## config.mk

```make
export PLATFORM = asap7
export DESIGN_NAME = r4mdc_input_commutator
export DESIGN_NICKNAME = d
export VERILOG_FILES = /design/src/rtl/r4mdc_pkg.sv /design/src/rtl/r4mdc_quarter_buffer.sv /design/src/rtl/r4mdc_input_commutator.sv
export SDC_FILE = /design/constraint.sdc
export NUM_CORES = 1
export LEC_CHECK = 0
export BUFFER_PORTS_ARGS = -buffer_cell BUFx2_ASAP7_75t_R
export CORE_UTILIZATION = 61
export CORNER = BC
export DETAILED_ROUTE_END_ITERATION = 6
export PLACE_DENSITY = 0.8
export SYNTH_ARGS = -nofsm -noshare
export SYNTH_HDL_FRONTEND = slang
export SYNTH_HIERARCHICAL = 1
export SYNTH_MINIMUM_KEEP_SIZE = 0
export SYNTH_SLANG_ARGS = --single-unit
```

## constraint.sdc

```tcl
# times in ps, capacitances in fF
create_clock -name clk -period 285 [get_ports clk]
set_input_delay 57 -clock clk [delete_from_list [all_inputs] [get_ports clk]]
set_output_delay 57 -clock clk [all_outputs]
set_load 1 [all_outputs]
```

## src/rtl/r4mdc_pkg.sv

```systemverilog
// Shared types and constants for the radix-4 MDC FFT input stage.
// Optional frame alignment input is enabled by defining COMMUTATOR_IN_SYNC_EN.
package r4mdc_pkg;

    localparam int WL_DEFAULT = 16;

    typedef struct packed {
        logic [WL_DEFAULT-1:0] re;
        logic [WL_DEFAULT-1:0] im;
    } cplx_t;

    localparam logic [1:0] Q0 = 2'd0;
    localparam logic [1:0] Q1 = 2'd1;
    localparam logic [1:0] Q2 = 2'd2;
    localparam logic [1:0] Q3 = 2'd3;

    // Ceiling log2, usable in constant expressions for address widths.
    function automatic int log2c(input int v);
        int r;
        r = 0;
        while ((1 << r) < v) begin
            r = r + 1;
        end
        return r;
    endfunction

endpackage

```

## src/rtl/r4mdc_quarter_buffer.sv

```systemverilog
// One quarter-frame of sample storage: synchronous write, combinational read.
// Optional frame alignment input is enabled by defining COMMUTATOR_IN_SYNC_EN.
module r4mdc_quarter_buffer #(
    parameter int DW    = 32,
    parameter int DEPTH = 4,
    parameter int AW    = 2
) (
    input  logic          clk,
    input  logic          we_i,
    input  logic [AW-1:0] waddr_i,
    input  logic [DW-1:0] wdata_i,
    input  logic [AW-1:0] raddr_i,
    output logic [DW-1:0] rdata_o
);

    logic [DW-1:0] mem_q [DEPTH];

    always_ff @(posedge clk) begin
        if (we_i) begin
            mem_q[waddr_i] <= wdata_i;
        end
    end

    assign rdata_o = mem_q[raddr_i];

endmodule

```

## src/rtl/r4mdc_input_commutator.sv

```systemverilog
// Input commutator of the radix-4 MDC FFT: buffers quarters 0..2 and emits aligned quadruples in quarter 3.
// Optional frame alignment input is enabled by defining COMMUTATOR_IN_SYNC_EN.
module r4mdc_input_commutator
    import r4mdc_pkg::*;
#(
    parameter int WL = WL_DEFAULT,
    parameter int N  = 16
) (
    input  logic          clk,
    input  logic          rst_n,
    input  logic [WL-1:0] in_r,
    input  logic [WL-1:0] in_i,
    input  logic          in_valid,
`ifdef COMMUTATOR_IN_SYNC_EN
    input  logic          frame_sync,
`endif
    output logic [WL-1:0] out1_r,
    output logic [WL-1:0] out1_i,
    output logic [WL-1:0] out2_r,
    output logic [WL-1:0] out2_i,
    output logic [WL-1:0] out3_r,
    output logic [WL-1:0] out3_i,
    output logic [WL-1:0] out4_r,
    output logic [WL-1:0] out4_i,
    output logic          output_valid,
    output logic          out_last
);

    localparam int CW    = log2c(N);
    localparam int AW    = (CW > 2) ? CW - 2 : 1;
    localparam int DEPTH = N / 4;
    localparam int DW    = 2 * WL;

    logic [CW-1:0] cnt_q, cnt_d, cntEff;
    logic [1:0]    quarter;
    logic [AW-1:0] addr;
    logic [DW-1:0] inWord;
    logic [DW-1:0] rdData [3];

    logic [DW-1:0] lane1_q, lane2_q, lane3_q, lane4_q;
    logic          valid_q, last_q;

    // A sync pulse re-bases the current sample to index 0 before it is stored.
    always_comb begin
        cntEff = cnt_q;
`ifdef COMMUTATOR_IN_SYNC_EN
        if (in_valid && frame_sync) begin
            cntEff = '0;
        end
`endif
        cnt_d = in_valid ? cntEff + CW'(1) : cnt_q;
    end

    assign quarter = cntEff[CW-1:CW-2];
    assign inWord  = {in_r, in_i};

    generate
        if (CW > 2) begin : g_addr
            assign addr = cntEff[AW-1:0];
        end else begin : g_addr_single
            assign addr = '0;
        end
    endgenerate

    for (genvar b = 0; b < 3; b++) begin : g_buf
        r4mdc_quarter_buffer #(
            .DW    (DW),
            .DEPTH (DEPTH),
            .AW    (AW)
        ) u_buf (
            .clk     (clk),
            .we_i    (in_valid && (quarter == 2'(b))),
            .waddr_i (addr),
            .wdata_i (inWord),
            .raddr_i (addr),
            .rdata_o (rdData[b])
        );
    end

    always_ff @(posedge clk or negedge rst_n) begin
        if (!rst_n) begin
            cnt_q   <= '0;
            lane1_q <= '0;
            lane2_q <= '0;
            lane3_q <= '0;
            lane4_q <= '0;
            valid_q <= 1'b0;
            last_q  <= 1'b0;
        end else begin
            cnt_q <= cnt_d;
            if (in_valid && (quarter == Q3)) begin
                lane1_q <= rdData[0];
                lane2_q <= rdData[1];
                lane3_q <= rdData[2];
                lane4_q <= inWord;
                valid_q <= 1'b1;
                last_q  <= (addr == AW'(DEPTH - 1));
            end else begin
                lane1_q <= '0;
                lane2_q <= '0;
                lane3_q <= '0;
                lane4_q <= '0;
                valid_q <= 1'b0;
                last_q  <= 1'b0;
            end
        end
    end

    assign out1_r       = lane1_q[DW-1:WL];
    assign out1_i       = lane1_q[WL-1:0];
    assign out2_r       = lane2_q[DW-1:WL];
    assign out2_i       = lane2_q[WL-1:0];
    assign out3_r       = lane3_q[DW-1:WL];
    assign out3_i       = lane3_q[WL-1:0];
    assign out4_r       = lane4_q[DW-1:WL];
    assign out4_i       = lane4_q[WL-1:0];
    assign output_valid = valid_q;
    assign out_last     = last_q;

endmodule

```

# After elaboration in Yosys (flattened, before gate mapping)
# Memory sizes are Yosys's and may differ from the RTL's.
# Index checks and enable logic that the tools add are counted.
# word_totals
regBits,134
latchBits,0
ram_bits,384
romBits,0
input_bits,35
output_inout_bits,130
memories,3
# op_classes
addsub,1
n_mul,0
div_mod_pow,0
order_cmp,0
eq_ne,4
n_shift,0
n_mux,12
n_bitwise,0
reduce_logical,5
# memory_table
name,words,word_bits,rd,rd_ports_with_merged_regs,write_ports,line_no,text
g_buf[0].u_buf.mem_q,4,32,1,0,1,r4mdc_quarter_buffer.sv:16,logic [DW-1:0] mem_q [DEPTH];
g_buf[1].u_buf.mem_q,4,32,1,0,1,r4mdc_quarter_buffer.sv:16,
g_buf[2].u_buf.mem_q,4,32,1,0,1,r4mdc_quarter_buffer.sv:16,
# op_table
cell,count
32-bit two-way mux,4
1-bit two-way mux,8
"2-bit == test, second input constant",3
"4-bit by 1-bit adder with 4-bit output, second input constant",1
1-bit logical AND,4
"2-bit by 1-bit == test with 1-bit output, second input constant",1
2-bit zero test,1

# Longest topological paths before layout
# Gate-level depths: netlist of the first run.
# depth
depth_word,4
depth_mapped,8
mapped_depth_nobuf,5

# By module
# Netlist of the first run, hierarchy kept.
# by_module_without_submodules
module,instances,cells_each,area_each_um2,seq_area_each_um2
r4mdc_quarter_buffer,3,713,87.815,37.325
r4mdc_input_commutator,1,424,78.484,50.797

# Worst setup path before layout of the first run
# OpenSTA, ideal clock, no wires.
# synth_path
kind,register to register
from,register cnt_q[0] (netlist: cntEff[0])
to,memory g_buf[0].u_buf.mem_q[3][11]
arrival_ps,197.2
slack_ps,72.7
path_stages_with_launch,7
path_buffers,3
period_less_slack_ps,212.3
path_cell_list,DFFASRHQNx1 INVx1 BUFx6f AND3x1 BUFx6f BUFx3 AO21x2
# synth_lines
item,line_no,text
start: declaration,r4mdc_input_commutator.sv:34,"logic [CW-1:0] cnt_q, cnt_d, cntEff;"
start signal: assignment,r4mdc_input_commutator.sv:90,cnt_q <= cnt_d;
end: declaration,r4mdc_quarter_buffer.sv:16,
# Straight into the memory's write port.

==> results of run 1 <==
## registers in the layout, summed over array words and instances (netlist names)
| signal | flops |
|---|---|
| cntEff | 4 |
| g_buf.u_buf/mem_q | 384 |
| lane1_q | 32 |
| lane2_q | 32 |
| lane3_q | 32 |
| lane4_q | 32 |
| out_last | 1 |
| output_valid | 1 |
## kinds of logic after synthesis
family	Yosys count	share of synthesized area, %
other	1	0.0128
AND/OR/NAND/NOR	727	21.2
flip-flops	518	47.6
AO/OA/AOI/OAI	673	19.5
XOR/XNOR	3	0.141
buffers and inverters	641	11.6
## cell usage after synthesis (all sizes together)
| master | number |
|---|---|
| DFFHQN | 384 |
| NOR2 | 100 |
| OR4 | 97 |
| XNOR2 | 3 |
| AND3 | 10 |
| AND2 | 129 |
| OA211 | 96 |
| AO21 | 289 |
| AND4 | 96 |
| OR3 | 100 |
| TIEHI | 1 |
| OA21 | 288 |
| INV | 435 |
| DFFASRHQN | 134 |
| NAND2 | 195 |
| BUF | 206 |
## metrics by stage
stage                     total power, mW  hold WS [ps]  std cells  area [um2]
final                                13.5          6.45       2955         364
after global routing                 13.9          5.98       2955         364
after CTS                            13.5          7.39       2955         364
after detailed placement             11.6          46.0       2906         354
after global placement               11.5          45.8       2906         354
after floorplan                      11.1          40.1       2696         348
## worst reg2reg max path: cells and delay by family (launching register included)
kind / cells / stage delay, ps
flops: 1 / 51
buf+inv: 2 / 75
compound gates: 2 / 37
simple gates: 2 / 74
## routing by layer
| metal | share of wire (%) | wire (um) | GRT usage (%) | vias up |
|---|---|---|---|---|
| M1 | - | - | - | 8592 |
| M2 | 37 | 2550 | 30.4 | 12400 |
| M3 | 49 | 3400 | 25.2 | 1516 |
| M4 | 12 | 826 | 2.37 | 142 |
| M5 | 1.9 | 131 | 1.75 | 2 |
| M6 | 0.043 | 3 | 0 | 0 |
| M7 | 0 | 0 | 0 | - |
## final timing paths
path	start	endpoint	slack, ps	cells past startpoint
worst max-delay path	cntEff[1]	lane3_q[2]	34	6
worst min-delay path	rst_n	lane4_q[16]	6	2
worst max register to register	cntEff[1]	lane3_q[2]	34	6
worst min register to register	g_buf[0].u_buf/mem_q[1][22]	g_buf[0].u_buf/mem_q[1][22]	46	2
max in group asynchronous	rst_n	lane2_q[0]	178	3
min in group clk	in_r[3]	lane4_q[19]	11	2
## cell type report
cell class              count  share of cell area [%]
inverters                 435                    5.28
repair buffers            243                    5.80
well taps                 174                    1.39
clock inverters            12                   0.256
multi-input cells        1403                    38.3
tie cells                 134                    1.61
flip-flops and latches    518                    44.7
clock buffers              36                    2.65
## power by group through the flow
stage,Clock (mW),Combinational [mW],Sequential (mW)
detailed placement,0,6.17,5.45
global placement,0,6.10,5.44
CTS,1.94,6.20,5.37
finish,1.93,6.24,5.36
global route,2.01,6.50,5.41
floorplan,0,5.68,5.38
==> impl_results.md, run 1 <==
* Worst path setup slack after routing at 33.6 ps
* Final period util at 88.2%
* 1st-iter DRT viols at 700
* Cts hold-fix bufs at 1
* Clock sinks at 518
* Worst vdd ir at 12.9 mV
* Antenna fix cells at 0
* CTS clk-pin slew, worst paths at 16 ps
* Share of layout cells above drive strength 1 at 31.6%
* Layout area overhead at 6.54%
* Synth top area share at 32.7%
* GPL Wtd Cong at 0.564
* CP top delay family: buffers and inverters
* Syn Std Cell Area at around 340 um2
* IO Pins at 165
* Worst-Skew Late Latency at approximately 75 ps
* Routed via count at 22.6k
* Seq pwr share at approximately 40%
* Fmax achieved at 3.98 GHz
* Final setup skew at 8.66 ps
* Final Util at between 60% and 70%
* Max incr delay on CP at 51 ps
* WP buf/inv at 2
* Clk pwr share at 14.3%
* Die W at 25.7 um
* HP Class: input pin to async pin
* Vias per cell at 7.66
* TritonCTS buffer count at 26
* Yosys Warn Count at 35
* Leak pwr at 207 nW
* Comb power frac at between 40% and 50%
* Syn Inst Count at roughly 2.6k
* Sequential share of the synthesized area at 47.6%
* # H-tree levels at 1
* Vias in the first global route at 20.4k
* Fin. max-slew vios at 0
* Root buf cell: BUFx8
* Most frequent cells in the layout: INVx1, DFFHQNx1, OA21x2, AO21x1, NAND2x1
* Startpoint Class: flop
* Die Height at 25.7 um
* Synth top area cells: DFFHQNx1, DFFASRHQNx1, OA21x2
* Final Hold Viols at 0
* Global-route wire length before repair at between 10,000 and 15,000 um
* Distinct cell type count after synthesis at 25
* Gr usage total at 12.3%
* Fillcell total at 2,818
* Post-CTS Resized at 0
* Clock Path Buffers at 3
* Max-Cap Viols at 0
* Setup WS pre-CTS at 44.1 ps
* Slowest cell on crit path: DFFASRHQNx1
* Max_slew headroom at 44.9%
* Final setup viols at 0
* Nets at between 2k and 3k
* DRC at 0
* Switch Pwr at 4.62 mW
* Setup crit end kind: flop
* DRT Pass-1 Iters at 4
* Core ar. at between 500 and 600 um2
* Post-layout min period at ~250 ps
* RSZ-0062 raised after global routing: false
* Port Buf Inserts at 164
* Crit-path cells: INVx3 > BUFx24 > NAND2x1 > OA211x2 > AO21x1 > AND2x4
* CP Class: flop to flop
* Post-DP HPWL at 4430 um
* Initial Utilization at 61.7%
* Routed wire length at 6910 um
* Int Power at a little under 9 mW
* Register Area at around 160 um2
* Setup Fix Bufs, Post-CTS at 0
* Pwr Density at 37,200 nW/um2
* Setup TNS at 0 ps
* GRT overflow at 0
* Sw Ratio at between 30% and 40%
* TritonCTS clock tree: built
* Status: complete, no violations
* Syn_area_per_cell at 0.133 um2
* Crit Path Max Fanout at 123
* Arrival time at the worst endpoint at 312 ps
* Commonest non-fill, non-tap cell in the layout: INVx1
* Final ANT Viol Nets at 0
* Seq cells post-synth at 518
* Least-Margin Pin Slew at 176 ps
* Dominant cell type by area after synthesis: DFFHQNx1
* Area occupied by multi-input gates at 140 um2
* Critical Path RT at ~350 ps
* Largest net degree at the start of global routing at 124
* Site row count at 87
* Routed length per instance at 2.34 um
* Die ar. at 659 um2
Note: power is estimated with default switching activity, not from simulation.
==> inputs of run 2 (changes only) <==
--- a/config.mk
+++ b/config.mk
@@ -5,11 +5,12 @@
 export SDC_FILE = /design/constraint.sdc
 export NUM_CORES = 1
 export LEC_CHECK = 0
+export ABC_AREA = 1
 export BUFFER_PORTS_ARGS = -buffer_cell BUFx2_ASAP7_75t_R
-export CORE_UTILIZATION = 61
+export CORE_UTILIZATION = 62
 export CORNER = BC
 export DETAILED_ROUTE_END_ITERATION = 6
-export PLACE_DENSITY = 0.8
+export PLACE_DENSITY = 0.81
 export SYNTH_ARGS = -nofsm -noshare
 export SYNTH_HDL_FRONTEND = slang
 export SYNTH_HIERARCHICAL = 1
==> run 2 against run 1 <==
  * The run now ends with slew limit, setup timing unresolved
  * Combinational power rose by 26%
  * Clock power barely moved
  * Critical path depth did not move
  * Power grew 13%
  * Clock skew shrank 0.15 ps
  * Critical endpoint is now g_buf[2].u_buf/mem_q[0][3]
  * Largest cell class is now multi-input gates
  * First-iteration DRC count fell by 24%
  * Synthesized cell count is 24% higher
  * Largest power group unchanged
==> impl_results.md, run 2 <==
* DRT Pass-1 Iters at 4 (unchanged)
* Switch Pwr at 6.95 mW (was 4.62 mW)
* Antenna fix cells at 0 (unchanged)
* Syn Std Cell Area at 424 um2 (was 342 um2)
* Final Hold Viols at 0 (unchanged)
* CP top delay family: buffers and inverters (unchanged)
* Setup Fix Bufs, Post-CTS at 0 (unchanged)
* Terminus of the critical flop-to-flop path: g_buf[2].u_buf/mem_q[0][3] (was lane3_q[2])
* Yosys Warn Count at 35 (unchanged)
* RSZ-0062 raised after global routing: false (unchanged)
* Root buf cell: BUFx8 (unchanged)
* Max FFs per register at 384 (unchanged)
* IO Pins at 165 (unchanged)
* Post-synthesis compound-gate area fraction at 21.2% (was 19.5%)
* Post-CTS Resized at 0 (unchanged)
* Final setup skew at 8.51 ps (was 8.66 ps)
* GR Util M4 at 2.31% (was 2.37%)
* Commonest non-fill, non-tap cell in the layout: OAI21x1 (was INVx1)
* # H-tree levels at 1 (unchanged)
* DRC at 0 (unchanged)
* Comb power frac at 51.7% (was 46.1%)
* Vias per cell at 7.15 (was 7.66)
* Arrival time at the worst endpoint at 450 ps (was 312 ps)
* Port Buf Inserts at 164 (unchanged)
* M4 WL at 913 um (was 826 um)
* Synth cell count leaders: OAI21x1, INVx1, NOR2x1 (was INVx1, DFFHQNx1, OA21x2)
* Flop-to-flop setup slack at -96 ps (was 34 ps)
* Worst-Skew Late Latency at 76 ps (was 75 ps)
* Max_slew headroom at -35.5% (was 44.9%)
* Syn Inst Count at 3,173 (was 2,563)
* Critical Path Start: cntEff[0] (was cntEff[1])
* Die ar. at 793 um2 (was 659 um2)
* Most frequent cells in the layout: OAI21x1, INVx1, NOR2x1, DFFHQNx1, NAND2x1 (was INVx1, DFFHQNx1, OA21x2, AO21x1, NAND2x1)
* Synth top area cells: DFFHQNx1, OAI21x1, DFFASRHQNx1 (was DFFHQNx1, DFFASRHQNx1, OA21x2)
* Crit Path Max Fanout at 64 (was 123)
* Post-layout min period at 381 ps (was 251 ps)
* WP buf/inv at 3 (was 2)
* Count leader, synth: OAI21x1 (was INVx1)
* Synth async-reset ratio at 25.9% (unchanged)
* Setup crit end kind: flop (unchanged)
* CTS clk-pin slew, worst paths at 16 ps (about the same)
* Seq pwr share at 35.5% (was 39.6%)
* Final period util at 134% (was 88.2%)
* CP Class: flop to flop (unchanged)
* Worst path setup slack after routing at -95.9 ps (was 33.6 ps)
* Reg with most FFs: g_buf.u_buf/mem_q (unchanged)
* Final ANT Viol Nets at 0 (unchanged)
* Reg-to-reg startpoint: cntEff[0] (was cntEff[1])
* Status: finished with violations (was complete, no violations)
* Syn_area_per_cell at 0.134 um2 (was 0.133 um2)
* Routed wire length at 8170 um (was 6910 um)
* Dominant cell type by area after synthesis: DFFHQNx1 (unchanged)
* Simple-Gate Fraction of Synth Area at 27.2% (was 21.2%)
* Max-Cap Viols at 0 (unchanged)
* Crit-path cells: INVx3 > BUFx6f > NOR2x2 > BUFx24 > NAND3x1 > NAND2x1 (was INVx3 > BUFx24 > NAND2x1 > OA211x2 > AO21x1 > AND2x4)
* Leak pwr at 233 nW (was 207 nW)
* Post-DP HPWL at 5500 um (was 4430 um)
* GPL Wtd Cong at 0.560 (was 0.564)
* Int Power at 8.29 mW (was 8.92 mW)
* TritonCTS buffer count at 26 (unchanged)
* Sw Ratio at 45.6% (was 34.1%)
* Failing checks: slew limit, setup timing
* Nets at 3,395 (was 2,796)
* Site row count at 96 (was 87)
* Routed via count at 25.9k (was 22.6k)
* Distinct cell type count after synthesis at 24 (was 25)
* Cell depth of the worst setup path at 6 (unchanged)
* Clock sinks at 518 (unchanged)
* M3 Routed Length at 4220 um (was 3400 um)
* Post-synthesis xor/xnor area fraction at 0.0756% (was 0.141%)
* GR Layer Usage M2 at 29.4% (was 30.4%)
* Largest net degree at the start of global routing at 85 (was 124)
* TritonCTS clock tree: built (unchanged)
* Worst vdd ir at 15.0 mV (was 12.9 mV)
* Layout area overhead at 4.55% (was 6.54%)
* Main combinational cell family by area after synthesis: simple AND/OR/NAND/NOR gates (unchanged)
* Slowest cell on crit path: NAND3x1 (was DFFASRHQNx1)
* GRT overflow at 0 (unchanged)
* Grt M3 use at 26.8% (was 25.2%)
* 1st-iter DRT viols at 529 (was 700)
* Finished Layout Cells at 3,621 (was 2,955)
* Global-route wire length before repair at 12,900 um (was 10,700 um)
* Seq cells post-synth at 518 (unchanged)
* Top_reg_cell synth: DFFHQNx1 (unchanged)
* Final setup viols at 49 (was 0)
* Synth top area share at 26.4% (was 32.7%)
* Placed Cells at 3,572 (was 2,906)
* Pwr Density at 34,400 nW/um2 (was 37,200 nW/um2)
* Share of layout cells above drive strength 1 at 12.8% (was 31.6%)
* Gr usage total at 12.4% (was 12.3%)
* Cells on worst reg2reg path at 6 (unchanged)
* Max incr delay on CP at 59 ps (was 51 ps)
* Least-Margin Pin Slew at 434 ps (was 176 ps)
* Fmax achieved at 2.63 GHz (was 3.98 GHz)
* Initial Utilization at 62.7% (was 61.7%)
* Startpoint Class: flop (unchanged)
* Die Height at 28.2 um (was 25.7 um)
* HP Class: input pin to async pin (unchanged)
* Adder-cell area share of the yosys netlist at 0% (unchanged)
* Sequential share of the synthesized area at 38.3% (was 47.6%)
* GRT busiest layer: M2 (unchanged)
* Die W at 28.2 um (was 25.7 um)
* Clock Path Buffers at 3 (unchanged)
* Fin Hold WS at 8.26 ps (was 6.45 ps)
* Fin. max-slew vios at 34 (was 0)
* M2 WL at 2850 um (was 2550 um)
* Core ar. at 677 um2 (was 554 um2)
* Vias in the first global route at 24.3k (was 20.4k)
* Clk pwr share at 12.8% (was 14.3%)
* Critical Path RT at 354 ps (was 345 ps)
* Routed length per instance at 2.26 um (was 2.34 um)
==> run 2: changes by cell type after synthesis, moves of 96 or more <==
cell	delta
OAI21x1	+768
NOR2x1	+386
OA21x2	-288
AO21x1	-229
INVx1	+198
NAND3x1	+193
AND2x4	-100
OR3x1	-100
AND3x4	+99
OR4x1	-97
AND4x1	-96
OA211x2	-96
==> run 2: per-layer routing <==
| layer | vias up | part of all wire (%) |
|---|---|---|
| M1 | 10000 | - |
| M2 | 14300 | 35 |
| M3 | 1428 | 52 |
| M4 | 165 | 11 |
| M5 | 0 | 2.2 |
| M6 | 0 | 0 |
| M7 | - | 0 |
==> run 2: timing repair <==
item	in CTS	in global routing
hold buffers	1	0
endpoints found under the hold margin	6	0
endpoints found under the setup margin	0	0
==> run 2: final cells by class <==
| cell class | count | area, um2 |
|---|---|---|
| timing repair buffer | 256 | 23.6 |
| inverter | 635 | 28.2 |
| fill | 3420 | 234 |
| clock buffer | 35 | 9.59 |
| sequential | 518 | 163 |
| clock inverter | 13 | 0.991 |
| tie | 134 | 5.86 |
| multi-input combinational | 1789 | 206 |
| tap | 241 | 7.03 |
==> run 2: logic make-up (layout without fill, tap and decap cells) <==
family	Yosys count	in the layout
AOI/OAI and AO/OA	770	770
xor gates and xnor gates	2	2
buffers and inverters	865	939
DFF	518	518
other	1	134
and+or+nand+nor	1017	1017
==> run 2: worst max path at each step <==
stage | slack (ps) | end
2_1_floorplan | 59 | lane1_q[10]
3_3_place_gp | 40 | g_buf[0].u_buf/mem_q[0][28]
3_5_place_dp | 36 | g_buf[0].u_buf/mem_q[2][28]
4_1_cts | 43 | g_buf[0].u_buf/mem_q[0][26]
5_1_grt | 18 | g_buf[2].u_buf/mem_q[1][30]
6_report | -96 | g_buf[2].u_buf/mem_q[0][3]
==> run 2: power groups by stage <==
stage               sequential (mW)  combinational, mW  clock [mW]
floorplan                      5.43               7.24           0
global placement               5.49               7.73           0
detailed placement             5.52               7.84           0
CTS                            5.43               7.86        1.96
global route                   5.48               8.24        2.03
finish                         5.42               7.88        1.95
==> run 2: metrics by stage <==
| stage | setup slack (ps) | power (mW) | area (um2) | util (%) | setup TNS, ps |
|---|---|---|---|---|---|
| 2_1_floorplan | 58.9 | 12.7 | 430 | - | 0 |
| 3_3_place_gp | 40.2 | 13.2 | 433 | 63.9 | 0 |
| 3_5_place_dp | 35.7 | 13.4 | 433 | 63.9 | 0 |
| 4_1_cts | 42.7 | 15.3 | 444 | 65.5 | 0 |
| 5_1_grt | 17.5 | 15.8 | 444 | 65.5 | 0 |
| 6_report | -95.9 | 15.2 | 444 | 65.5 | -2952 |
==> run 2: worst reg2reg max path: cells and delay by family, from the launching register on <==
kind	cells	stage delay (ps)
buffers and inverters	3	96
DFF	1	54
and+or+nand+nor	3	227
==> inputs of run 3 (changes only) <==
--- a/config.mk
+++ b/config.mk
@@ -7,6 +7,7 @@
 export LEC_CHECK = 0
 export ABC_AREA = 1
 export BUFFER_PORTS_ARGS = -buffer_cell BUFx2_ASAP7_75t_R
+export CORE_ASPECT_RATIO = 1.1
 export CORE_UTILIZATION = 62
 export CORNER = BC
 export DETAILED_ROUTE_END_ITERATION = 6
==> run 3 against run 2 <==
  * The run ends with setup timing unresolved
  * Combinational power about the same
  * Non-clock buffer count increased by 13
  * First-iteration DRC count decreased by 24%
  * Register-to-register slack improved by 89 ps
  * Critical path depth unchanged
  * Final cell count decreased by 0.72%
  * Power decreased by 0.18%
  * Critical path type unchanged
  * Largest cell class unchanged
  * Largest power group unchanged
==> impl_results.md, run 3 (synthesis gave the netlist of run 2 again) <==
* Finished Layout Cells at 3,595 (was 3,621)
* Final ANT Viol Nets at 0 (unchanged)
* Critical Path Start: cntEff[0] (unchanged)
* Final period util at 102% (was 134%)
* Cells on worst reg2reg path at 6 (unchanged)
* Worst path setup slack after routing at -6.84 ps (was -95.9 ps)
* Setup WS pre-CTS at 53.4 ps (was 35.7 ps)
* Least-Margin Pin Slew at 275 ps (was 434 ps)
* Critical Path RT at 353 ps (was 354 ps)
* Fillcell total at 3,339 (was 3,420)
* Vias in the first global route at 24.7k (was 24.3k)
* Max FFs per register at 384 (unchanged)
* Clock Path Buffers at 3 (unchanged)
* # H-tree levels at 1 (unchanged)
* Worst-Skew Late Latency at 76 ps (about the same)
* Placed cell area at 432 um2 (was 433 um2)
* HP Class: input pin to async pin (unchanged)
* Fin Hold WS at 3.42 ps (was 8.26 ps)
* GRT overflow at 0 (unchanged)
* Routed length per instance at 2.29 um (was 2.26 um)
* Reg with most FFs: g_buf.u_buf/mem_q (unchanged)
* Initial Utilization at 62.5% (was 62.7%)
* Die W at 26.9 um (was 28.2 um)
* Final Hold Viols at 0 (unchanged)
* Layout area overhead at 4.42% (was 4.55%)
* Most frequent cells in the layout: OAI21x1, INVx1, NOR2x1, DFFHQNx1, NAND2x1 (unchanged)
* Max_slew headroom at 14.0% (was -35.5%)
* Die Height at 29.4 um (was 28.2 um)
* GPL Wtd Cong at 0.562 (was 0.560)
* Leak pwr at 233 nW (about the same)
* Fmax achieved at 3.43 GHz (was 2.63 GHz)
* Routed wire length at 8230 um (was 8170 um)
* Clock sinks at 518 (unchanged)
* Setup Fix Bufs, Post-CTS at 0 (unchanged)
* Flop-to-flop setup slack at -7 ps (was -96 ps)
* Worst vdd ir at 16.7 mV (was 15.0 mV)
* Max-Cap Viols at 0 (unchanged)
* Gr usage total at 12.5% (was 12.4%)
* TritonCTS buffer count at 26 (unchanged)
* Fin. max-slew vios at 0 (was 34)
* CTS clk-pin slew, worst paths at 15 ps (was 16 ps)
* 1st-iter DRT viols at 404 (was 529)
* Post-layout min period at 292 ps (was 381 ps)
* IO Pins at 165 (unchanged)
* Nets at 3,408 (was 3,395)
* Root buf cell: BUFx8 (unchanged)
* Setup crit end kind: flop (unchanged)
* Site row count at 101 (was 96)
* Startpoint Class: flop (unchanged)
* Commonest non-fill, non-tap cell in the layout: OAI21x1 (unchanged)
* Post-DP HPWL at 5600 um (was 5500 um)
* CP Class: flop to flop (unchanged)
* Largest net degree at the start of global routing at 74 (was 85)
* DRC at 0 (unchanged)
* Crit Path Max Fanout at 64 (unchanged)
* Routed via count at 26.1k (was 25.9k)
* Failing checks: setup timing (was slew limit, setup timing)
* Placed Cells at 3,546 (was 3,572)
* Global-route wire length before repair at 13,000 um (was 12,900 um)
* TritonCTS clock tree: built (unchanged)
* Arrival time at the worst endpoint at 360 ps (was 450 ps)
* Antenna fix cells at 0 (unchanged)
* DRT Pass-1 Iters at 4 (unchanged)
* Port Buf Inserts at 164 (unchanged)
* Reg-to-reg startpoint: cntEff[0] (unchanged)
* Die ar. at 793 um2 (about the same)
* Share of layout cells above drive strength 1 at 13.2% (was 12.8%)
* RSZ-0062 raised after global routing: false (unchanged)
* Core ar. at 679 um2 (was 677 um2)
* Pwr Density at 34,300 nW/um2 (was 34,400 nW/um2)
* Post-Layout Inst Area at 443 um2 (was 444 um2)
* Terminus of the critical flop-to-flop path: g_buf[2].u_buf/mem_q[3][20] (was g_buf[2].u_buf/mem_q[0][3])
* Vias per cell at 7.25 (was 7.15)
* Final setup skew at 8.10 ps (was 8.51 ps)
* Status: finished with violations (unchanged)
* Final setup viols at 14 (was 49)
## run 3: cell type report
| type | count | area [um2] | area share [%] |
|---|---|---|---|
| clock buffers | 40 | 9.83 | 2.22 |
| clock inverters | 8 | 0.889 | 0.201 |
| multi-input cells | 1789 | 206 | 46.4 |
| inverters | 635 | 28.2 | 6.35 |
| repair buffers | 269 | 24.1 | 5.43 |
| well taps | 202 | 5.89 | 1.33 |
| flip-flops and latches | 518 | 163 | 36.7 |
| tie cells | 134 | 5.86 | 1.32 |
## run 3: where the power goes
| part | switching [mW] | internal, mW | total [mW] |
|---|---|---|---|
| clock network | 0.968 | 0.971 | 1.94 |
| logic | 5.19 | 2.67 | 7.85 |
| registers | 0.800 | 4.63 | 5.42 |
| total | 6.96 | 8.26 | 15.2 |
## run 3: timing repair
action | 4_1_cts | 5_1_grt
hold endpoints to repair | 20 | 0
gates resized for setup | 0 | 0
hold buffers | 1 | 0
## run 3: worst max-delay path by stage
stage	end	slack [ps]	cells after the start
2_1_floorplan	lane1_q[10]	59	7
3_3_place_gp	g_buf[1].u_buf/mem_q[3][21]	55	7
3_5_place_dp	g_buf[1].u_buf/mem_q[3][28]	53	7
4_1_cts	g_buf[2].u_buf/mem_q[1][30]	51	7
5_1_grt	lane3_q[6]	42	7
6_report	g_buf[2].u_buf/mem_q[3][20]	-7	6
## run 3: layer usage
metal	global-route usage [%]	up-vias	routed length (um)	share of wire, %
M7	0	-	0	0
M6	0	0	0	0
M5	1.27	0	118	1.4
M4	2.06	133	865	11
M3	27.9	1371	4330	53
M2	28.8	14500	2920	35
M1	-	10000	-	-
## run 3: stage by stage
stage / power [mW] / TNS (ps) / utilization (%)
floorplan: 12.7 / 0 / -
global placement: 13.2 / 0 / 63.7
detailed placement: 13.4 / 0 / 63.7
CTS: 15.2 / 0 / 65.3
global route: 15.7 / 0 / 65.3
finish: 15.2 / -43.9 / 65.3
## run 3: worst max-delay path, stage by stage (launching register included)
cell	delay (ps)
DFFASRHQNx1	55
INVx3	32
BUFx6f	29
NAND2x2	11
BUFx6f	21
OAI21x1	36
OAI21x1	13
